==> config.mk <==
export PLATFORM = ihp-sg13g2
export DESIGN_NAME = lc3b_mem_arbiter
export DESIGN_NICKNAME = d
export VERILOG_FILES = /design/src/rtl/lc3b_mem_arbiter.sv
export SDC_FILE = /design/constraint.sdc
export NUM_CORES = 1
export LEC_CHECK = 0
export ABC_AREA = 0
export ABC_CLOCK_PERIOD_IN_PS = 1600
export BUFFER_PORTS_ARGS = -buffer_cell sg13g2_buf_4
export CAP_MARGIN = 20
export CORE_ASPECT_RATIO = 1.1
export CORE_MARGIN = 25
export CORE_UTILIZATION = 45
export CTS_BUF_LIST = sg13g2_buf_16
export DETAILED_ROUTE_END_ITERATION = 7
export GPL_ROUTABILITY_DRIVEN = 0
export HOLD_SLACK_MARGIN = 0.15
export PLACE_DENSITY = 0.78
export RECOVER_POWER = 100
export SYNTH_ARGS = -nofsm -noshare
export SYNTH_HDL_FRONTEND = slang
export SYNTH_SLANG_ARGS = --single-unit
==> constraint.sdc <==
create_clock -name clk -period 1.6 [get_ports clk]
set_input_delay 0.24 -clock clk [delete_from_list [all_inputs] [get_ports clk]]
set_output_delay 0.24 -clock clk [all_outputs]
set_load 0.01 [all_outputs]
==> src/rtl/lc3b_mem_arbiter.sv <==
// lc3b_mem_arbiter: shares the single-ported unified LC-3b RAM between the
// fetch stage (instruction reads) and the memory stage (data reads/writes).
// One requester is granted at a time. The RAM is driven from captured copies
// of the grantee's request for MEM_LAT cycles, then a one-cycle ready pulse
// (if_r / mem_r) is returned.
//
// Build option: define LC3B_MEM_ARB_RR_EN to alternate grants on contention
// (round-robin). Without it, MEM always wins over IF on contention.
//
// state  | meaning
// -------+--------------------------------------------------------------
// IDLE   | no transaction; requests are sampled and one is granted
// ACCESS | RAM enabled from captured regs for MEM_LAT cycles
// DONE   | one-cycle ready pulse to the grantee; no new grant this cycle
module lc3b_mem_arbiter #(
    parameter int ADDR_W  = 16,
    parameter int DATA_W  = 16,
    parameter int MEM_LAT = 4
) (
    input  logic              clk,
    input  logic              rst,
    input  logic              if_req,
    input  logic [ADDR_W-1:0] if_addr,
    output logic [DATA_W-1:0] if_rdata,
    output logic              if_r,
    input  logic              mem_req,
    input  logic [ADDR_W-1:0] mem_addr,
    input  logic              mem_we_lo,
    input  logic              mem_we_hi,
    input  logic [DATA_W-1:0] mem_wdata,
    output logic [DATA_W-1:0] mem_rdata,
    output logic              mem_r,
    output logic              ram_en,
    output logic [ADDR_W-1:0] ram_addr,
    output logic              ram_we_lo,
    output logic              ram_we_hi,
    output logic [DATA_W-1:0] ram_wdata,
    input  logic [DATA_W-1:0] ram_rdata,
    output logic              busy
);

    localparam int CNT_W = $clog2(MEM_LAT + 1);
    localparam logic [CNT_W-1:0] CNT_LOAD = CNT_W'(MEM_LAT - 1);
    localparam logic [CNT_W-1:0] CNT_ONE  = CNT_W'(1);

    typedef enum logic [1:0] {
        S_IDLE   = 2'd0,
        S_ACCESS = 2'd1,
        S_DONE   = 2'd2
    } state_t;

    state_t            state;
    state_t            state_nxt;
    logic [CNT_W-1:0]  cnt;
    logic              grant_mem;     // 1: current grantee is MEM, 0: IF
    logic [ADDR_W-1:0] cap_addr;
    logic              cap_we_lo;
    logic              cap_we_hi;
    logic [DATA_W-1:0] cap_wdata;
    logic              do_grant;
    logic              pick_mem;
    logic              do_latch;
    logic              prio_mem;      // who wins when both request

`ifdef LC3B_MEM_ARB_RR_EN
    logic last_grant_mem;

    // Remember the most recent grantee so contention alternates; reset = IF,
    // which makes the first contention after reset go to MEM.
    always_ff @(posedge clk or posedge rst) begin
        if (rst) begin
            last_grant_mem <= 1'b0;
        end else if (do_grant) begin
            last_grant_mem <= pick_mem;
        end
    end

    assign prio_mem = ~last_grant_mem;
`else
    assign prio_mem = 1'b1;
`endif

    // State register.
    always_ff @(posedge clk or posedge rst) begin
        if (rst) begin
            state <= S_IDLE;
        end else begin
            state <= state_nxt;
        end
    end

    // Next-state, arbitration decision and status/handshake outputs.
    always_comb begin
        state_nxt = state;
        do_grant  = 1'b0;
        pick_mem  = 1'b0;
        do_latch  = 1'b0;
        ram_en    = 1'b0;
        if_r      = 1'b0;
        mem_r     = 1'b0;
        busy      = 1'b1;
        case (state)
            S_IDLE: begin
                busy = 1'b0;
                if (if_req || mem_req) begin
                    do_grant  = 1'b1;
                    pick_mem  = mem_req && (!if_req || prio_mem);
                    state_nxt = S_ACCESS;
                end
            end
            S_ACCESS: begin
                ram_en = 1'b1;
                if (cnt == '0) begin
                    do_latch  = 1'b1;
                    state_nxt = S_DONE;
                end
            end
            S_DONE: begin
                if_r      = ~grant_mem;
                mem_r     = grant_mem;
                state_nxt = S_IDLE;
            end
            default: begin
                state_nxt = S_IDLE;
            end
        endcase
    end

    // Capture the grantee's request, run the access timer, latch read data.
    always_ff @(posedge clk or posedge rst) begin
        if (rst) begin
            cnt       <= '0;
            grant_mem <= 1'b0;
            cap_addr  <= '0;
            cap_we_lo <= 1'b0;
            cap_we_hi <= 1'b0;
            cap_wdata <= '0;
            if_rdata  <= '0;
            mem_rdata <= '0;
        end else begin
            if (do_grant) begin
                cnt       <= CNT_LOAD;
                grant_mem <= pick_mem;
                cap_addr  <= pick_mem ? mem_addr : if_addr;
                // Fetches are always reads regardless of the MEM write strobes.
                cap_we_lo <= pick_mem & mem_we_lo;
                cap_we_hi <= pick_mem & mem_we_hi;
                cap_wdata <= pick_mem ? mem_wdata : '0;
            end else if (state == S_ACCESS && cnt != '0) begin
                cnt <= cnt - CNT_ONE;
            end
            if (do_latch && !cap_we_lo && !cap_we_hi) begin
                if (grant_mem) begin
                    mem_rdata <= ram_rdata;
                end else begin
                    if_rdata <= ram_rdata;
                end
            end
        end
    end

    // RAM side is driven purely from the captured copy; strobes only in ACCESS.
    assign ram_addr  = cap_addr;
    assign ram_wdata = cap_wdata;
    assign ram_we_lo = ram_en & cap_we_lo;
    assign ram_we_hi = ram_en & cap_we_hi;

endmodule

==> flow_metrics.tcl <==
set metrics [dict create \
    outcome "complete, but fails checks" \
    cap_violations 0 \
    synth_top_cell_by_area "dfrbpq_1" \
    syn_nets 360 \
    postSynthCellCount 290 \
    insertion_delay_ns 0.21 \
    area_growth_pct 42.1 \
    taps 0 \
    coreArea_mm2 0.0127 \
    period_share_pct 78.7 \
    routed_wl_mm 14.1 \
    synth_comb_area_leader "simple AND/OR/NAND/NOR gates" \
    max_slew_margin_pct 89.5 \
    overflow 0 \
    synthSimpleGateAreaFrac_pct 12.1 \
    crit_slowest_cell "nand2b_1" \
    worstMarginPinSlew_ns 0.264 \
    grt_max_degree 17 \
    crit_family "simple AND/OR/NAND/NOR gates" \
    synth.top_cell.area_share_pct 60.6 \
    fin_worst_skew_ns 0.00740 \
    dp_hpwl_mm 11.6 \
    drtIter0Drc 179 \
    post_drt_wl_per_cell_um 30.0 \
    cts_setup_buffers 0 \
    postCtsHoldBufs 0 \
    syn_avg_cell_area_um2 20.1 \
    fmax_mhz 794 \
    num_rows 31 \
    vias 2672 \
    start_util_pct 46.0 \
    cts.htree.levels 4 \
    ys_seq_area_share_pct 60.6 \
    max_stage_delay_ns 0.24 \
    finalSetupViolations 0 \
    pin_count 140 \
    worstSetupEndpointType "register" \
    cts_buffer_depth 2 \
    drive_gt1_share_pct 21.7 \
    path_cells "nand2b_1 -> inv_4 -> nand4_1 -> buf_1 -> mux2_2" \
    synth.area.top_cells "dfrbpq_1, mux2_1, o21ai_1" \
    final_antenna_net_count 0 \
    setup-tns-final_ns 0 \
    synth_area_mm2 0.00582 \
    critPathRequiredTime_ns 1.69 \
    peakVddDrop_v 0.0179 \
    violations "fanout limit" \
    finalPower_w 0.00818 \
    multi_input_area_mm2 0.00183 \
    synth-seq-cells 72 \
    power_density_mw_per_mm2 988 \
    ctsResizeCount 0 \
    path_clk_slew_ns 0.02 \
    synth_cell_type_count 27 \
    fp.dieW_um 158 \
    io_buffers 139 \
    path_buf_inv 2 \
    layout_min_cycle_time_ns 1.26 \
    p_leak_nw 340 \
    synth_ff_type "dfrbpq_1" \
    hold_path_class "in2reg" \
    synthXorXnorAreaFrac_pct 0 \
    drv_slew 0 \
    grt_pass1_vias 2948 \
    synth_compound_area_share_pct 9.25 \
    hold_violations 0 \
    num-fill-cells 626 \
    grtUsageTotal_pct 7.29 \
    layout.nets 535 \
    synth_mux_area_share_pct 10.3 \
    crit_fanout 8 \
    drv_fanout 1 \
    antenna_found_initial 0 \
    drc 0 \
    synth_most_common_cell "dfrbpq_1" \
    yosys_warnings 1 \
    grt_pass1_wl_mm 21.5 \
    path_class "reg2reg" \
    die-area_mm2 0.0268 \
    final-seq-area_mm2 0.00353 \
    cp-start-kind "register" \
    clock_sinks 72 \
    clock-root-buffer "buf_16" \
    tritoncts "built" \
    worstPathArrival_ns 1.35 \
    cts_inserted_buffers 17 \
    drt-pass1-iter-count 5 \
    synthTopCellsByCount "dfrbpq_1, inv_1, o21ai_1" \
    num_antenna_cells 0 \
    rsz0062_at_grt "no" \
    die_h_um 169 \
    via_per_inst 5.67 \
]
[layer usage]
layer   up-vias  part of all wire (%)  global-route usage, %  wire length, µm
Metal1     1396                     -                      -                -
Metal3       42                    46                   12.0             6550
Metal4        0                   1.3                      0              186
Metal2     1234                    52                   17.9             7390
Metal5        -                     0                      0                0
[sequential cells by signal, summed over array words and instances, names as in the netlist]
name       count
cap_we_hi      1
cap_we_lo      1
cnt            3
grant_mem      1
if_rdata      16
mem_rdata     16
ram_addr      16
ram_wdata     16
state          2
[worst register-to-register path: cells and delay by family, from the launching register on]
kind | cells | stage delay, ns
buf+inv | 2 | 0.30
flops | 1 | 0.18
mux | 1 | 0.18
simple gates | 2 | 0.48
[final timing paths]
path,start,to,slack [ns],cells after the start
max reg2reg,state[1],if_rdata[13],0.34,5
max,state[1],if_rdata[13],0.34,5
min reg2reg,ram_wdata[14],ram_wdata[14],0.29,2
max in group asynchronous,rst,mem_rdata[2],0.59,4
min in group asynchronous,rst,cnt[1],0.46,2
min,mem_wdata[14],ram_wdata[14],0.20,3
[logic make-up after synthesis]
family | count (synthesis)
buffers and inverters | 56
AOI/OAI and AO/OA | 53
muxes | 32
and+or+nand+nor | 77
DFF | 72
[cell type report]
cell class	instances	area share, %
Inverter	40	2.70
Multi-Input combinational cell	162	22.1
Sequential cell	72	42.6
Timing Repair Buffer	172	22.7
Clock inverter	8	0.526
Clock buffer	17	9.32
[where the power goes]
group	internal (W)	total, W	switching, W
Clock	0.00154	0.00214	0.000598
Combinational	0.00100	0.00208	0.00108
Sequential	0.00365	0.00395	0.000299
[layout by cell type, fill, tap and decap left out]
master	netlist	final
or4_2	1	1
a221oi_1	8	8
nand2b_2	2	1
buf_4	2	69
mux2_2	12	12
nand4_1	2	2
nor2_1	14	16
mux2_1	20	20
nor3_1	3	3
inv_1	39	47
buf_16	2	17
or2_1	9	9
o21ai_1	36	36
a22oi_1	8	8
nand2_1	1	1
buf_1	8	85
nor2b_1	1	1
dfrbpq_1	72	72
nand3_1	20	20
and2_1	4	4
inv_4	1	1
or3_2	1	1
a21oi_1	1	1
dlygate4sd2_1	0	18
nand2b_1	17	18
[per-stage QoR]
| step | instances | instance area, µm² | setup WS (ns) | utilization (%) | hold slack [ns] |
|---|---|---|---|---|---|
| after floorplan | 290 | 5820 | 0.527 | - | 0.285 |
| after global placement | 446 | 7860 | 0.471 | 62.1 | 0.289 |
| after detailed placement | 446 | 7860 | 0.416 | 62.1 | 0.291 |
| after CTS | 471 | 8670 | 0.400 | 68.5 | 0.185 |
| after global routing | 471 | 8280 | 0.251 | 65.4 | 0.186 |
| final | 471 | 8280 | 0.340 | 65.4 | 0.199 |
Note: power is estimated with default switching activity, not from simulation.
